### src/rtl/serial_acc_seq.sv
// serial_acc_seq: bit-serial accumulator adding an LSB-first product stream into Y.
// Each frame takes W RUN cycles; Y, done and ovf update together on the last one.
module serial_acc_seq #(
  parameter int N = 32,
  parameter int M = 32,
  parameter int G = 8
) (
  input  logic             clk,
  input  logic             rst,
  input  logic             start,
  input  logic             clr,
  input  logic             aX,
  output logic [N+M+G-1:0] Y,
  output logic             done,
  output logic             busy,
  output logic             ovf
);
  localparam int L = N + M;
  localparam int W = N + M + G;
  localparam int CW = $clog2(W);
  typedef enum logic {IDLE, RUN} state_t;
  state_t state_q, state_d;
  logic [CW-1:0] cnt_q, cnt_d;
  logic [W-1:0] s_q, s_d, y_q, y_d;
  logic c_q, c_d, done_q, done_d, ovf_q, ovf_d;
  logic b, sum, cout, last;
  assign b = (cnt_q < CW'(L)) ? aX : 1'b0;
  assign sum = s_q[0] ^ b ^ c_q;
  assign cout = (s_q[0] & b) | (s_q[0] & c_q) | (b & c_q);
  assign last = cnt_q == CW'(W - 1);
  always_ff @(posedge clk) begin
    if (rst) begin
      state_q <= IDLE;
      cnt_q <= '0;
      s_q <= '0;
      c_q <= 1'b0;
      y_q <= '0;
      done_q <= 1'b0;
      ovf_q <= 1'b0;
    end else begin
      state_q <= state_d;
      cnt_q <= cnt_d;
      s_q <= s_d;
      c_q <= c_d;
      y_q <= y_d;
      done_q <= done_d;
      ovf_q <= ovf_d;
    end
  end
  always_comb begin
    state_d = state_q;
    cnt_d = cnt_q;
    s_d = s_q;
    c_d = c_q;
    y_d = y_q;
    done_d = 1'b0;
    ovf_d = ovf_q;
    if (state_q == IDLE) begin
      if (start) begin
        state_d = RUN;
        cnt_d = '0;
        s_d = clr ? '0 : y_q;
        c_d = 1'b0;
        ovf_d = ovf_q & ~clr;
      end
    end else begin
      // Sum bit enters at the top so W shifts leave the result naturally aligned.
      s_d = {sum, s_q[W-1:1]};
      c_d = cout;
      cnt_d = last ? '0 : cnt_q + CW'(1);
      if (last) begin
        state_d = IDLE;
        y_d = {sum, s_q[W-1:1]};
        done_d = 1'b1;
        ovf_d = ovf_q | cout;
      end
    end
  end
  assign Y = y_q;
  assign done = done_q;
  assign busy = state_q == RUN;
  assign ovf = ovf_q;
endmodule
### config.mk
export PLATFORM = asap7
export DESIGN_NAME = serial_acc_seq
export DESIGN_NICKNAME = d
export VERILOG_FILES = /design/src/rtl/serial_acc_seq.sv
export SDC_FILE = /design/constraint.sdc
export NUM_CORES = 1
export LEC_CHECK = 0
export ABC_AREA = 0
export BUFFER_PORTS_ARGS = -buffer_cell BUFx2_ASAP7_75t_R
export CORE_ASPECT_RATIO = 1.5
export CORE_MARGIN = 2.5
export CORE_UTILIZATION = 53
export CORNER = BC
export DETAILED_ROUTE_END_ITERATION = 6
export GPL_ROUTABILITY_DRIVEN = 0
export PLACE_DENSITY_LB_ADDON = 0.08
export SLEW_MARGIN = 40
export SYNTH_ARGS = -nofsm -noshare
export SYNTH_HDL_FRONTEND = slang
export SYNTH_SLANG_ARGS = --single-unit
### constraint.sdc
# times in ps, capacitances in fF
create_clock -name clk -period 180 [get_ports clk]
set_input_delay 18 -clock clk [delete_from_list [all_inputs] [get_ports clk]]
set_output_delay 18 -clock clk [all_outputs]
set_load 1 [all_outputs]
==> impl_results.html, run 1 <==
<table>
<tr><th>Metric</th><th>Value</th></tr>
<tr><th colspan="2">Setup path</th></tr>
<tr><td>Worst path bufs/invs</td><td>2</td></tr>
<tr><td>Cell family with the largest share of critical-path delay</td><td>simple AND/OR/NAND/NOR gates</td></tr>
<tr><td>Worst-case register-to-register setup slack</td><td>-3 ps</td></tr>
<tr><td>Crit path required time</td><td>229 ps</td></tr>
<tr><td>Biggest cell delay along the critical path</td><td>47 ps</td></tr>
<tr><td>Crit end category</td><td>register</td></tr>
<tr><td>Highest fanout seen on the critical path</td><td>11</td></tr>
<tr><td>Critical-path cell with the highest stage delay</td><td>DFFHQNx2_ASAP7_75t_R</td></tr>
<tr><td>Type of the setup path with the least slack</td><td>reg -&gt; reg</td></tr>
<tr><td>Element type at the critical path start</td><td>register</td></tr>
<tr><td>Critical Path, Cell by Cell</td><td>BUFx3, OR4x2, OR2x6, BUFx6f, OAI22x1</td></tr>
<tr><td>Crit path arrival time</td><td>roughly 230 ps</td></tr>
<tr><th colspan="2">Timing</th></tr>
<tr><td>Worst setup skew after layout</td><td>3.79 ps</td></tr>
<tr><td>Fin. Hold Viols</td><td>0</td></tr>
<tr><td>PnR worst setup slack</td><td>-3.29 ps</td></tr>
<tr><td>Setup violators final</td><td>between 40 and 50</td></tr>
<tr><td>Relative max-transition margin</td><td>67.0%</td></tr>
<tr><td>Post-route minimum period</td><td>approximately 180 ps</td></tr>
<tr><td>Hold slack final</td><td>about 4.3 ps</td></tr>
<tr><td>Number of pins exceeding their max-slew limit in the final report</td><td>0</td></tr>
<tr><td>Post-route clock period utilization</td><td>102%</td></tr>
<tr><td>Slew at the pin with the worst max-slew slack</td><td>106 ps</td></tr>
<tr><td>Top achievable clock speed</td><td>~5.5 GHz</td></tr>
<tr><td>Setup repair after global routing missed its margin</td><td>true</td></tr>
<tr><th colspan="2">Floorplan</th></tr>
<tr><td>Area of the core</td><td>183 um2</td></tr>
<tr><td>Vert. Die Dim</td><td>between 20 and 25 um</td></tr>
<tr><td>Die area</td><td>roughly 350 um2</td></tr>
<tr><td>Top-level I/O count</td><td>80</td></tr>
<tr><td>Die outline width</td><td>16.2 um</td></tr>
<tr><td>Effective utilization at floorplan</td><td>54.4%</td></tr>
<tr><td>Row Count</td><td>between 60 and 70</td></tr>
<tr><th colspan="2">Power and ir drop</th></tr>
<tr><td>Static leakage</td><td>~65 nW</td></tr>
<tr><td>IR drop worst, VDD</td><td>16700 uV</td></tr>
<tr><td>Power per Cell Area</td><td>27300 nW/um2</td></tr>
<tr><th colspan="2">CTS</th></tr>
<tr><td>Max H-tree Level</td><td>4</td></tr>
<tr><td>Clock net sink count</td><td>between 150 and 200</td></tr>
<tr><td>CTS Buf Count</td><td>17</td></tr>
<tr><td>Root buffer cell</td><td>BUFx4_ASAP7_75t_R</td></tr>
<tr><td>Post-CTS clock slew at the launch and capture registers of the worst setup and hold paths</td><td>13 ps</td></tr>
<tr><td>Clock tree buffer depth</td><td>2</td></tr>
<tr><td>TritonCTS clock tree</td><td>built</td></tr>
<tr><td>Latest clock arrival within the worst-skew pair</td><td>between 60 and 70 ps</td></tr>
<tr><th colspan="2">Final layout</th></tr>
<tr><td>Final net count</td><td>725</td></tr>
<tr><td>Antenna diode count</td><td>0</td></tr>
<tr><td>Number of filler cells placed in the layout</td><td>around 950</td></tr>
<tr><td>Layout cell share with drive strength beyond 1</td><td>35.1%</td></tr>
<tr><td>Area overhead of the layout relative to synthesis</td><td>15.4%</td></tr>
<tr><td>Multi-input combinational cell area</td><td>roughly 43 um2</td></tr>
<tr><td>Area used by sequential logic in the layout</td><td>45.2 um2</td></tr>
<tr><th colspan="2">Logic synthesis</th></tr>
<tr><td>Total of warnings raised by yosys</td><td>1</td></tr>
<tr><td>Seq cells post-synth</td><td>155</td></tr>
<tr><td>Average footprint of a synthesized cell</td><td>0.156 um2</td></tr>
<tr><td>Top FF cell, synth</td><td>DFFHQNx1_ASAP7_75t_R</td></tr>
<tr><td>Proportion of register bits with asynchronous set or reset after synthesis</td><td>0%</td></tr>
<tr><td>Sequential fraction of the synthesis area</td><td>45.4%</td></tr>
<tr><td>Post-synthesis instance total</td><td>638</td></tr>
<tr><td>Synthesized Nets</td><td>643</td></tr>
<tr><td>Mapped cell area</td><td>about 100 um2</td></tr>
<tr><td>Netlist cell types</td><td>26</td></tr>
<tr><th colspan="2">Routing</th></tr>
<tr><td>Average wire per standard cell</td><td>2.42 um</td></tr>
<tr><td>Detailed Route Iter0 Violations</td><td>approximately 180</td></tr>
<tr><td>Number of detailed-route iterations in the first pass</td><td>4</td></tr>
<tr><td>Routed M3 length</td><td>between 1000 and 1500 um</td></tr>
<tr><td>Average via count per standard cell</td><td>7.53</td></tr>
<tr><td>M4 wirelength from detailed routing</td><td>roughly 160 um</td></tr>
<tr><td>Final wirelength</td><td>slightly above 2000 um</td></tr>
<tr><td>M2 wire length</td><td>between 700 and 800 um</td></tr>
<tr><td>DRC Markers</td><td>0</td></tr>
<tr><td>Post-DRT Antenna Nets</td><td>0</td></tr>
<tr><td>Number of vias in the routed layout</td><td>6441</td></tr>
<tr><th colspan="2">Global routing</th></tr>
<tr><td>GRT Residual Overflow</td><td>0</td></tr>
<tr><td>Wire length of the first global-routing pass</td><td>3270 um</td></tr>
<tr><td>Maximum number of pins on one net before global-route repair</td><td>76</td></tr>
<tr><td>Via count of the first global-routing pass</td><td>approximately 6100</td></tr>
<tr><td>Global router's overall resource usage</td><td>7.00%</td></tr>
<tr><th colspan="2">Job</th></tr>
<tr><td>Total of max-cap violations</td><td>0</td></tr>
<tr><th colspan="2">Run status</th></tr>
<tr><td>Failing checks</td><td>negative setup slack</td></tr>
<tr><td>Result of the run</td><td>complete, but fails checks</td></tr>
<tr><th colspan="2">Placement</th></tr>
<tr><td>Placement Setup Slack</td><td>-0.132 ps</td></tr>
<tr><td>Detail Placement HPWL</td><td>between 1000 and 1500 um</td></tr>
<tr><td>Quantity of I/O buffers inserted on ports</td><td>79</td></tr>
<tr><th colspan="2">Min path</th></tr>
<tr><td>Tightest Hold Check Type</td><td>in -&gt; reg</td></tr>
</table>
layout by cell type, fill, tap and decap left out, types with 6 or more instances in the layout:
| master | count |
|---|---|
| BUFx10_ASAP7_75t_R | 16 |
| DFFHQNx1_ASAP7_75t_R | 154 |
| OA211x2_ASAP7_75t_R | 72 |
| XNOR2x2_ASAP7_75t_R | 6 |
| BUFx3_ASAP7_75t_R | 24 |
| OAI22x1_ASAP7_75t_R | 73 |
| INVx1_ASAP7_75t_R | 78 |
| OR3x1_ASAP7_75t_R | 76 |
| BUFx6f_ASAP7_75t_R | 14 |
| BUFx2_ASAP7_75t_R | 82 |
| NOR2x1_ASAP7_75t_R | 6 |
| AOI211x1_ASAP7_75t_R | 71 |
| BUFx12f_ASAP7_75t_R | 6 |
layout make-up:
type / instances / share of cell area (%)
Clock inverter: 8 / 0.812
Sequential cell: 155 / 39.4
Tap cell: 122 / 3.10
Inverter: 80 / 3.15
Timing Repair Buffer: 131 / 11.3
Multi-Input combinational cell: 335 / 37.4
Clock buffer: 24 / 4.82
synthesized netlist by cell type (2+ instances only):
| library cell | instances | share of area (%) |
|---|---|---|
| NAND2x1_ASAP7_75t_R | 6 | 0.53 |
| OR3x1_ASAP7_75t_R | 76 | 6.7 |
| BUFx12f_ASAP7_75t_R | 15 | 4.0 |
| AO21x1_ASAP7_75t_R | 3 | 0.26 |
| NOR2x1_ASAP7_75t_R | 6 | 0.53 |
| BUFx6f_ASAP7_75t_R | 2 | 0.29 |
| AOI21x1_ASAP7_75t_R | 4 | 0.47 |
| OR2x2_ASAP7_75t_R | 2 | 0.18 |
| OA211x2_ASAP7_75t_R | 72 | 8.4 |
| AOI211x1_ASAP7_75t_R | 71 | 12 |
| OR4x2_ASAP7_75t_R | 4 | 0.47 |
| OA21x2_ASAP7_75t_R | 2 | 0.20 |
| XNOR2x2_ASAP7_75t_R | 6 | 0.97 |
| DFFHQNx1_ASAP7_75t_R | 155 | 45 |
| OR4x1_ASAP7_75t_R | 2 | 0.20 |
| BUFx2_ASAP7_75t_R | 51 | 3.7 |
| OAI22x1_ASAP7_75t_R | 73 | 11 |
| INVx1_ASAP7_75t_R | 80 | 3.5 |
worst paths after layout:
check,from,endpoint,cells past startpoint
setup / recovery,busy$_SDFF_PP0_,Y[11]$_SDFFE_PP0P_,5
hold / removal,aX,Y[71]$_SDFFE_PP0P_,5
setup reg to reg,busy$_SDFF_PP0_,Y[11]$_SDFFE_PP0P_,5
hold reg to reg,s_q[51]$_SDFFE_PP0P_,Y[50]$_SDFFE_PP0P_,1
power by group:
group / switching, mW / internal, mW
registers: 0.0473 / 1.35
clock network: 0.552 / 0.905
logic: 0.150 / 0.124
kinds of logic (layout without fill, tap and decap cells):
logic type                 Yosys count  in the layout  synth area share, %
AOI/OAI and AO/OA                  227            227                 32.8
DFF                                155            155                 45.4
buffers and inverters              148            243                 11.5
and+or+nand+nor                    101            101                 9.22
xor gates and xnor gates             6              6                0.966
adders and majority gates            1              1                0.132
worst register-to-register path, stage by stage (launching register included):
cell,delay (ps)
DFFHQNx2_ASAP7_75t_R,47
BUFx3_ASAP7_75t_R,18
OR4x2_ASAP7_75t_R,39
OR2x6_ASAP7_75t_R,28
BUFx6f_ASAP7_75t_R,20
OAI22x1_ASAP7_75t_R,18
stage by stage:
stage / total power [mW] / TNS (ps) / area, um2 / instances / utilization (%)
2_1_floorplan: 1.67 / -1218 / 99.6 / 638 / -
3_5_place_dp: 1.69 / -0.132 / 105 / 805 / 57.5
6_report: 3.13 / -53.6 / 115 / 855 / 62.7
5_1_grt: 3.19 / -230 / 115 / 855 / 62.7
3_3_place_gp: 1.68 / 0 / 105 / 805 / 57.5
4_1_cts: 3.13 / -4.10 / 113 / 845 / 61.6
state kept, by name, indices dropped and copies added (netlist names):
| name | count |
|---|---|
| c_q | 1 |
| cnt_q | 7 |
| ovf | 1 |
| done | 1 |
| Y | 72 |
| busy | 1 |
| s_q | 72 |
routing by layer:
metal	vias up	share of wire [%]	track usage, %
M2	3605	38	15.5
M4	63	7.8	2.60
M7	-	0	0
M1	2478	-	-
M6	0	0	0
M3	295	52	14.3
M5	0	2.1	1.54
repair_timing:
action	in CTS	in global routing
pin swaps	0	2
setup endpoints to repair	1	119
resized for setup	11	12
cloned	2	2
hold endpoints to repair	10	0
setup buffers	3	8
hold buffers	3	0
Power figures use the tool's default switching activity.
==> run 2, diff against run 1 <==
Settings changed: CTS_BUF_LIST from default to BUFx2_ASAP7_75t_R.
==> run 2 against run 1 <==
Combinational power is 4% lower. Largest power group is now registers. Critical path type unchanged. The flow still finishes with violations (negative setup slack). Clock skew is 2.7 ps higher. Via count is 0.48% higher. First-iteration DRC count up 14%. Core utilization decreased by 2.6 points. Highest routed layer unchanged. Sequential power about the same.
==> impl_results.html, run 2 (synthesis results as in run 1) <==
<table>
<tr><th>Metric</th><th>Value</th></tr>
<tr><th colspan="2">Final layout</th></tr>
<tr><td>Area used by sequential logic in the layout</td><td>45.2 um2</td></tr>
<tr><td>Number of filler cells placed in the layout</td><td>980</td></tr>
<tr><td>Final net count</td><td>between 700 and 800</td></tr>
<tr><td>Layout cell share with drive strength beyond 1</td><td>34.5%</td></tr>
<tr><td>Antenna diode count</td><td>0</td></tr>
<tr><td>Area overhead of the layout relative to synthesis</td><td>10.6%</td></tr>
<tr><td>Multi-input combinational cell area</td><td>43.0 um2</td></tr>
<tr><td>Most common library cell in the layout ignoring fill and taps</td><td>DFFHQNx1_ASAP7_75t_R</td></tr>
<tr><td>Leading cell types in the layout, fill and taps excluded</td><td>DFFHQNx1_ASAP7_75t_R, BUFx2_ASAP7_75t_R, INVx1_ASAP7_75t_R, OR3x1_ASAP7_75t_R, OAI22x1_ASAP7_75t_R</td></tr>
<tr><th colspan="2">Routing</th></tr>
<tr><td>Detailed Route Iter0 Violations</td><td>207</td></tr>
<tr><td>Average wire per standard cell</td><td>~2.4 um</td></tr>
<tr><td>Number of detailed-route iterations in the first pass</td><td>4</td></tr>
<tr><td>Final wirelength</td><td>~2100 um</td></tr>
<tr><td>Average via count per standard cell</td><td>7.62</td></tr>
<tr><td>Number of vias in the routed layout</td><td>6472</td></tr>
<tr><td>Post-DRT Antenna Nets</td><td>0</td></tr>
<tr><td>DRC Markers</td><td>0</td></tr>
<tr><th colspan="2">Min path</th></tr>
<tr><td>Tightest Hold Check Type</td><td>in -&gt; reg</td></tr>
<tr><th colspan="2">Power and ir drop</th></tr>
<tr><td>Power per Cell Area</td><td>21300 nW/um2</td></tr>
<tr><td>Total chip power</td><td>between 2 and 2.5 mW</td></tr>
<tr><td>Static leakage</td><td>~60 nW</td></tr>
<tr><td>IR drop worst, VDD</td><td>~13000 uV</td></tr>
<tr><th colspan="2">CTS</th></tr>
<tr><td>Clock net sink count</td><td>roughly 160</td></tr>
<tr><td>Max H-tree Level</td><td>4</td></tr>
<tr><td>Latest clock arrival within the worst-skew pair</td><td>63 ps</td></tr>
<tr><td>CTS Buf Count</td><td>17</td></tr>
<tr><td>Root buffer cell</td><td>BUFx2_ASAP7_75t_R</td></tr>
<tr><td>TritonCTS clock tree</td><td>built</td></tr>
<tr><td>Post-CTS clock slew at the launch and capture registers of the worst setup and hold paths</td><td>30 ps</td></tr>
<tr><td>Clock tree buffer depth</td><td>2</td></tr>
<tr><th colspan="2">Setup path</th></tr>
<tr><td>Critical-path cell with the highest stage delay</td><td>DFFHQNx1_ASAP7_75t_R</td></tr>
<tr><td>Critical Path, Cell by Cell</td><td>OR3x1, OR4x2, OR2x6, BUFx6f, OAI22x1</td></tr>
<tr><td>Type of the setup path with the least slack</td><td>reg -&gt; reg</td></tr>
<tr><td>Crit path arrival time</td><td>235 ps</td></tr>
<tr><td>Crit end category</td><td>register</td></tr>
<tr><td>Element type at the critical path start</td><td>register</td></tr>
<tr><td>Highest fanout seen on the critical path</td><td>11</td></tr>
<tr><td>Biggest cell delay along the critical path</td><td>43 ps</td></tr>
<tr><td>Crit path required time</td><td>about 230 ps</td></tr>
<tr><td>Worst-case register-to-register setup slack</td><td>-7 ps</td></tr>
<tr><th colspan="2">Floorplan</th></tr>
<tr><td>Die area</td><td>353 um2</td></tr>
<tr><td>Vert. Die Dim</td><td>21.8 um</td></tr>
<tr><td>Top-level I/O count</td><td>80</td></tr>
<tr><td>Die outline width</td><td>16.2 um</td></tr>
<tr><td>Row Count</td><td>61</td></tr>
<tr><td>Area of the core</td><td>about 180 um2</td></tr>
<tr><td>Effective utilization at floorplan</td><td>54.4%</td></tr>
<tr><th colspan="2">Global routing</th></tr>
<tr><td>Via count of the first global-routing pass</td><td>6114</td></tr>
<tr><td>GRT Residual Overflow</td><td>0</td></tr>
<tr><td>Wire length of the first global-routing pass</td><td>3270 um</td></tr>
<tr><td>Global router's overall resource usage</td><td>7.02%</td></tr>
<tr><td>Maximum number of pins on one net before global-route repair</td><td>76</td></tr>
<tr><th colspan="2">Placement</th></tr>
<tr><td>Quantity of I/O buffers inserted on ports</td><td>79</td></tr>
<tr><td>Placement Setup Slack</td><td>-0.132 ps</td></tr>
<tr><td>Detail Placement HPWL</td><td>1270 um</td></tr>
<tr><th colspan="2">Timing</th></tr>
<tr><td>Post-route minimum period</td><td>187 ps</td></tr>
<tr><td>Fin. Hold Viols</td><td>0</td></tr>
<tr><td>Relative max-transition margin</td><td>66.0%</td></tr>
<tr><td>Post-route clock period utilization</td><td>104%</td></tr>
<tr><td>Slew at the pin with the worst max-slew slack</td><td>109 ps</td></tr>
<tr><td>Top achievable clock speed</td><td>5.35 GHz</td></tr>
<tr><td>Setup repair after global routing missed its margin</td><td>true</td></tr>
<tr><td>Setup violators final</td><td>69</td></tr>
<tr><td>PnR worst setup slack</td><td>-6.74 ps</td></tr>
<tr><td>Number of pins exceeding their max-slew limit in the final report</td><td>0</td></tr>
<tr><td>Hold slack final</td><td>7.20 ps</td></tr>
<tr><td>Worst setup skew after layout</td><td>6.51 ps</td></tr>
<tr><th colspan="2">Run status</th></tr>
<tr><td>Result of the run</td><td>complete, but fails checks</td></tr>
<tr><td>Failing checks</td><td>negative setup slack</td></tr>
<tr><th colspan="2">Job</th></tr>
<tr><td>Total of max-cap violations</td><td>0</td></tr>
</table>
[run 2: changes by cell type in the layout (fill, tap and decap cells not counted), sizes merged]
cell,previous run,this run
BUF,155,143
INV,87,93
[run 2: final cells by class]
class                           count  share of cell area [%]
Clock buffer                       18                    1.19
Inverter                           80                    3.28
Clock inverter                     14                    1.27
Multi-Input combinational cell    335                    39.0
Timing Repair Buffer              125                    10.9
Tap cell                          122                    3.23
Sequential cell                   155                    41.1
[run 2: metrics by stage]
step / setup TNS [ps] / utilization (%) / area, um2 / instances
final: -222 / 60.1 / 110 / 849
after global routing: -428 / 60.1 / 110 / 849
after CTS: -46.1 / 59.9 / 110 / 847
after detailed placement: -0.132 / 57.5 / 105 / 805
after global placement: 0 / 57.5 / 105 / 805
after floorplan: -1218 / - / 99.6 / 638
[run 2: worst paths after layout]
kind	from	endpoint	depth (start not counted)
max	cnt_q[2]$_SDFFE_PP0P_	Y[11]$_SDFFE_PP0P_	5
min	rst	busy$_SDFF_PP0_	5
max reg2reg	cnt_q[2]$_SDFFE_PP0P_	Y[11]$_SDFFE_PP0P_	5
min reg2reg	s_q[46]$_SDFFE_PP0P_	Y[45]$_SDFFE_PP0P_	1
[run 2: timing repair]
item | CTS | global route
setup endpoints to repair | 17 | 119
setup buffers | 5 | 3
cloned | 2 | 0
hold buffers | 3 | 1
endpoints found under the hold margin | 19 | 1
resized for setup | 20 | 5
pin swaps | 2 | 1
[run 2: report_power, final]
part / switching (mW) / total (mW) / internal, mW / leakage [nW]
logic: 0.148 / 0.263 / 0.115 / 33.0
registers: 0.0473 / 1.39 / 1.34 / 25.4
clock network: 0.511 / 0.698 / 0.187 / 1.66
[run 2: worst max-delay path, delay by kind of cell, from the launching register on]
family,cells,cell delay (ps)
compound gates,1,13
simple gates,3,91
flops,1,43
buf+inv,1,20
[run 2: layer usage]
layer	track usage, %	routed length, um	up-vias
M3	14.4	1070	296
M2	15.3	788	3648
M5	1.61	45	0
M1	-	-	2466
M4	2.63	156	62
M7	0	0	-
M6	0	0	0
==> run 3, diff against run 2 <==
Settings changed: CORE_UTILIZATION 53 to 49.
==> run 3 against run 2 <==
Clock-buffer cell count rose by 4. Highest routed layer unchanged. Largest power group unchanged. The flow still finishes with violations (negative setup slack). Cell count rose by 0.82%. Via count increased by 0.68%. Worst hold slack worse by 3.2 ps. Critical endpoint is now Y[24]$_SDFFE_PP0P_. Largest cell class unchanged. Fmax up 1.8%. Wire length is 3.6% higher. Core utilization down 3.8 points. Clock skew down 1.1 ps. Die area rose by 5.9%. Sequential power hardly changed. Cell area rose by 0.42%. Clock power fell by 8.2%.
==> impl_results.html, run 3 (synthesis results as in run 1) <==
<table>
<tr><th>Metric</th><th>Value</th></tr>
<tr><th colspan="2">Job</th></tr>
<tr><td>Total of max-cap violations</td><td>0</td></tr>
<tr><th colspan="2">Floorplan</th></tr>
<tr><td>Vert. Die Dim</td><td>22.5 um</td></tr>
<tr><td>Top-level I/O count</td><td>80</td></tr>
<tr><td>Die area</td><td>374 um2</td></tr>
<tr><td>Effective utilization at floorplan</td><td>about half</td></tr>
<tr><td>Area of the core</td><td>197 um2</td></tr>
<tr><td>Row Count</td><td>63</td></tr>
<tr><td>Die outline width</td><td>16.6 um</td></tr>
<tr><th colspan="2">Routing</th></tr>
<tr><td>Post-DRT Antenna Nets</td><td>0</td></tr>
<tr><td>DRC Markers</td><td>0</td></tr>
<tr><td>Number of detailed-route iterations in the first pass</td><td>4</td></tr>
<tr><td>Number of vias in the routed layout</td><td>approximately 6500</td></tr>
<tr><td>M4 wirelength from detailed routing</td><td>178 um</td></tr>
<tr><td>Routed M3 length</td><td>1080 um</td></tr>
<tr><td>Average via count per standard cell</td><td>7.61</td></tr>
<tr><td>M2 wire length</td><td>826 um</td></tr>
<tr><td>Average wire per standard cell</td><td>2.49 um</td></tr>
<tr><td>Final wirelength</td><td>between 2000 and 2500 um</td></tr>
<tr><td>Detailed Route Iter0 Violations</td><td>roughly 200</td></tr>
<tr><th colspan="2">Final layout</th></tr>
<tr><td>Layout cell share with drive strength beyond 1</td><td>about a third</td></tr>
<tr><td>Final core utilization</td><td>between 50% and 60%</td></tr>
<tr><td>Area overhead of the layout relative to synthesis</td><td>11.1%</td></tr>
<tr><td>Antenna diode count</td><td>0</td></tr>
<tr><td>Multi-input combinational cell area</td><td>43.2 um2</td></tr>
<tr><td>Most common library cell in the layout ignoring fill and taps</td><td>DFFHQNx1_ASAP7_75t_R</td></tr>
<tr><td>Number of filler cells placed in the layout</td><td>1026</td></tr>
<tr><td>Final net count</td><td>723</td></tr>
<tr><td>Leading cell types in the layout, fill and taps excluded</td><td>DFFHQNx1_ASAP7_75t_R, BUFx2_ASAP7_75t_R, INVx1_ASAP7_75t_R, OR3x1_ASAP7_75t_R, OAI22x1_ASAP7_75t_R</td></tr>
<tr><td>Area used by sequential logic in the layout</td><td>45.2 um2</td></tr>
<tr><th colspan="2">Setup path</th></tr>
<tr><td>Crit path required time</td><td>238 ps</td></tr>
<tr><td>Number of cells on the worst reg-to-reg path</td><td>5</td></tr>
<tr><td>Critical Path, Cell by Cell</td><td>BUFx3, OR4x2, NAND2x2, BUFx6f, OAI22x1</td></tr>
<tr><td>Crit path arrival time</td><td>242 ps</td></tr>
<tr><td>Crit end category</td><td>register</td></tr>
<tr><td>Cell family with the largest share of critical-path delay</td><td>simple AND/OR/NAND/NOR gates</td></tr>
<tr><td>Biggest cell delay along the critical path</td><td>51 ps</td></tr>
<tr><td>Element type at the critical path start</td><td>register</td></tr>
<tr><td>Worst-case register-to-register setup slack</td><td>-3 ps</td></tr>
<tr><td>Highest fanout seen on the critical path</td><td>17</td></tr>
<tr><td>Critical-path cell with the highest stage delay</td><td>DFFHQNx2_ASAP7_75t_R</td></tr>
<tr><td>Type of the setup path with the least slack</td><td>reg -&gt; reg</td></tr>
<tr><td>Worst reg2reg startpoint</td><td>busy$_SDFF_PP0_</td></tr>
<tr><td>End of the worst register-to-register path</td><td>Y[24]$_SDFFE_PP0P_</td></tr>
<tr><td>Worst path bufs/invs</td><td>2</td></tr>
<tr><td>Stages on worst setup path</td><td>5</td></tr>
<tr><th colspan="2">Global routing</th></tr>
<tr><td>Global router's overall resource usage</td><td>6.82%</td></tr>
<tr><td>GRT Residual Overflow</td><td>0</td></tr>
<tr><td>Via count of the first global-routing pass</td><td>6169</td></tr>
<tr><td>Maximum number of pins on one net before global-route repair</td><td>76</td></tr>
<tr><td>Wire length of the first global-routing pass</td><td>3330 um</td></tr>
<tr><th colspan="2">Power and ir drop</th></tr>
<tr><td>Static leakage</td><td>60.8 nW</td></tr>
<tr><td>Cell-internal power</td><td>1.65 mW</td></tr>
<tr><td>Total chip power</td><td>2.30 mW</td></tr>
<tr><td>Switch share</td><td>28.4%</td></tr>
<tr><td>Power share of the sequential group</td><td>60.4%</td></tr>
<tr><td>Switch Pwr</td><td>0.654 mW</td></tr>
<tr><td>Power per Cell Area</td><td>20800 nW/um2</td></tr>
<tr><td>Proportion of power drawn by the clock network</td><td>27.9%</td></tr>
<tr><td>IR drop worst, VDD</td><td>6350 uV</td></tr>
<tr><td>Logic pwr share</td><td>approximately an eighth</td></tr>
<tr><th colspan="2">Placement</th></tr>
<tr><td>Quantity of I/O buffers inserted on ports</td><td>79</td></tr>
<tr><td>Detail Placement HPWL</td><td>1300 um</td></tr>
<tr><th colspan="2">CTS</th></tr>
<tr><td>Clock net sink count</td><td>roughly 160</td></tr>
<tr><td>TritonCTS clock tree</td><td>built</td></tr>
<tr><td>Latest clock arrival within the worst-skew pair</td><td>61 ps</td></tr>
<tr><td>Max H-tree Level</td><td>4</td></tr>
<tr><td>Root buffer cell</td><td>BUFx2_ASAP7_75t_R</td></tr>
<tr><td>Post-CTS clock slew at the launch and capture registers of the worst setup and hold paths</td><td>29 ps</td></tr>
<tr><td>Clock tree buffer depth</td><td>2</td></tr>
<tr><td>CTS Buf Count</td><td>17</td></tr>
<tr><th colspan="2">Min path</th></tr>
<tr><td>Worst hold endpoint</td><td>cnt_q[3]$_SDFFE_PP0P_</td></tr>
<tr><td>Number of cells traversed by the worst hold path</td><td>4</td></tr>
<tr><td>Worst Hold Launch</td><td>rst</td></tr>
<tr><td>Tightest Hold Check Type</td><td>in -&gt; reg</td></tr>
<tr><th colspan="2">Timing</th></tr>
<tr><td>Setup repair after global routing missed its margin</td><td>true</td></tr>
<tr><td>Relative max-transition margin</td><td>68.8%</td></tr>
<tr><td>Post-route clock period utilization</td><td>102%</td></tr>
<tr><td>Number of pins exceeding their max-slew limit in the final report</td><td>0</td></tr>
<tr><td>Setup violators final</td><td>30</td></tr>
<tr><td>Worst setup skew after layout</td><td>5.43 ps</td></tr>
<tr><td>Slew at the pin with the worst max-slew slack</td><td>99.9 ps</td></tr>
<tr><td>PnR worst setup slack</td><td>-3.46 ps</td></tr>
<tr><td>Post-route minimum period</td><td>183 ps</td></tr>
<tr><td>Top achievable clock speed</td><td>5.45 GHz</td></tr>
<tr><td>Hold slack final</td><td>a little under 4 ps</td></tr>
<tr><td>Fin. Hold Viols</td><td>0</td></tr>
<tr><th colspan="2">Run status</th></tr>
<tr><td>Failing checks</td><td>negative setup slack</td></tr>
<tr><td>Result of the run</td><td>complete, but fails checks</td></tr>
</table>
[run 3: cell types whose count changed in the layout (fill, tap and decap cells not counted), moves of 2 or more]
cell / delta
INVx5_ASAP7_75t_R: -2
BUFx6f_ASAP7_75t_R: +6
BUFx2_ASAP7_75t_R: +3
INVx4_ASAP7_75t_R: -3
[run 3: stage by stage]
stage                     TNS (ps)  std cells  instance area, um2  setup slack [ps]
after floorplan              -1218        638                99.6             -17.2
after global placement           0        810                 106              4.35
after detailed placement         0        810                 106              2.07
after CTS                        0        851                 109             0.172
after global routing          -223        856                 111             -6.51
final                        -41.3        856                 111             -3.46
[run 3: power groups by stage]
stage | Sequential [mW] | Combinational (mW) | Clock, mW
CTS | 1.39 | 0.263 | 0.650
detailed placement | 1.44 | 0.249 | 0
floorplan | 1.43 | 0.232 | 0
global route | 1.39 | 0.283 | 0.689
global placement | 1.44 | 0.247 | 0
finish | 1.39 | 0.271 | 0.641
[run 3: area by class of cell]
type                       instances  area share [%]
clock buffer                      22            1.45
timing repair buffer             128            11.5
clock inverter                     9           0.567
tap                              126            3.32
inverter                          80            3.27
multi-input combinational        336            39.0
sequential                       155            40.9
[run 3: worst max path at each step]
stage	startpoint	endpoint
floorplan	cnt_q[0]$_SDFFE_PP0P_	Y[33]$_SDFFE_PP0P_
global placement	cnt_q[2]$_SDFFE_PP0P_	Y[60]$_SDFFE_PP0P_
detailed placement	cnt_q[2]$_SDFFE_PP0P_	Y[48]$_SDFFE_PP0P_
CTS	busy$_SDFF_PP0_	Y[48]$_SDFFE_PP0P_
global route	busy$_SDFF_PP0_	Y[30]$_SDFFE_PP0P_
finish	busy$_SDFF_PP0_	Y[24]$_SDFFE_PP0P_
[run 3: tightest hold or removal path, cell delays in order]
cell and delay [ps]:
BUFx2_ASAP7_75t_R 10, BUFx2_ASAP7_75t_R 17, BUFx6f_ASAP7_75t_R 20, AOI21x1_ASAP7_75t_R 9
[run 3: per-layer routing]
layer / track usage [%] / vias up / part of all wire [%]
M1: - / 2474 / -
M2: 14.8 / 3690 / 39
M3: 13.9 / 298 / 51
M4: 2.72 / 54 / 8.3
M5: 1.64 / 0 / 2.2
M6: 0 / 0 / 0
M7: 0 / - / 0
[run 3: what timing repair did]
action / 4_1_cts / 5_1_grt
gates resized for setup: 12 / 10
setup buffers: 4 / 4
hold buffers: 3 / 0
endpoints found under the hold margin: 16 / 0
cloned: 3 / 2
setup endpoints to repair: 65 / 113
pin swaps: 0 / 5
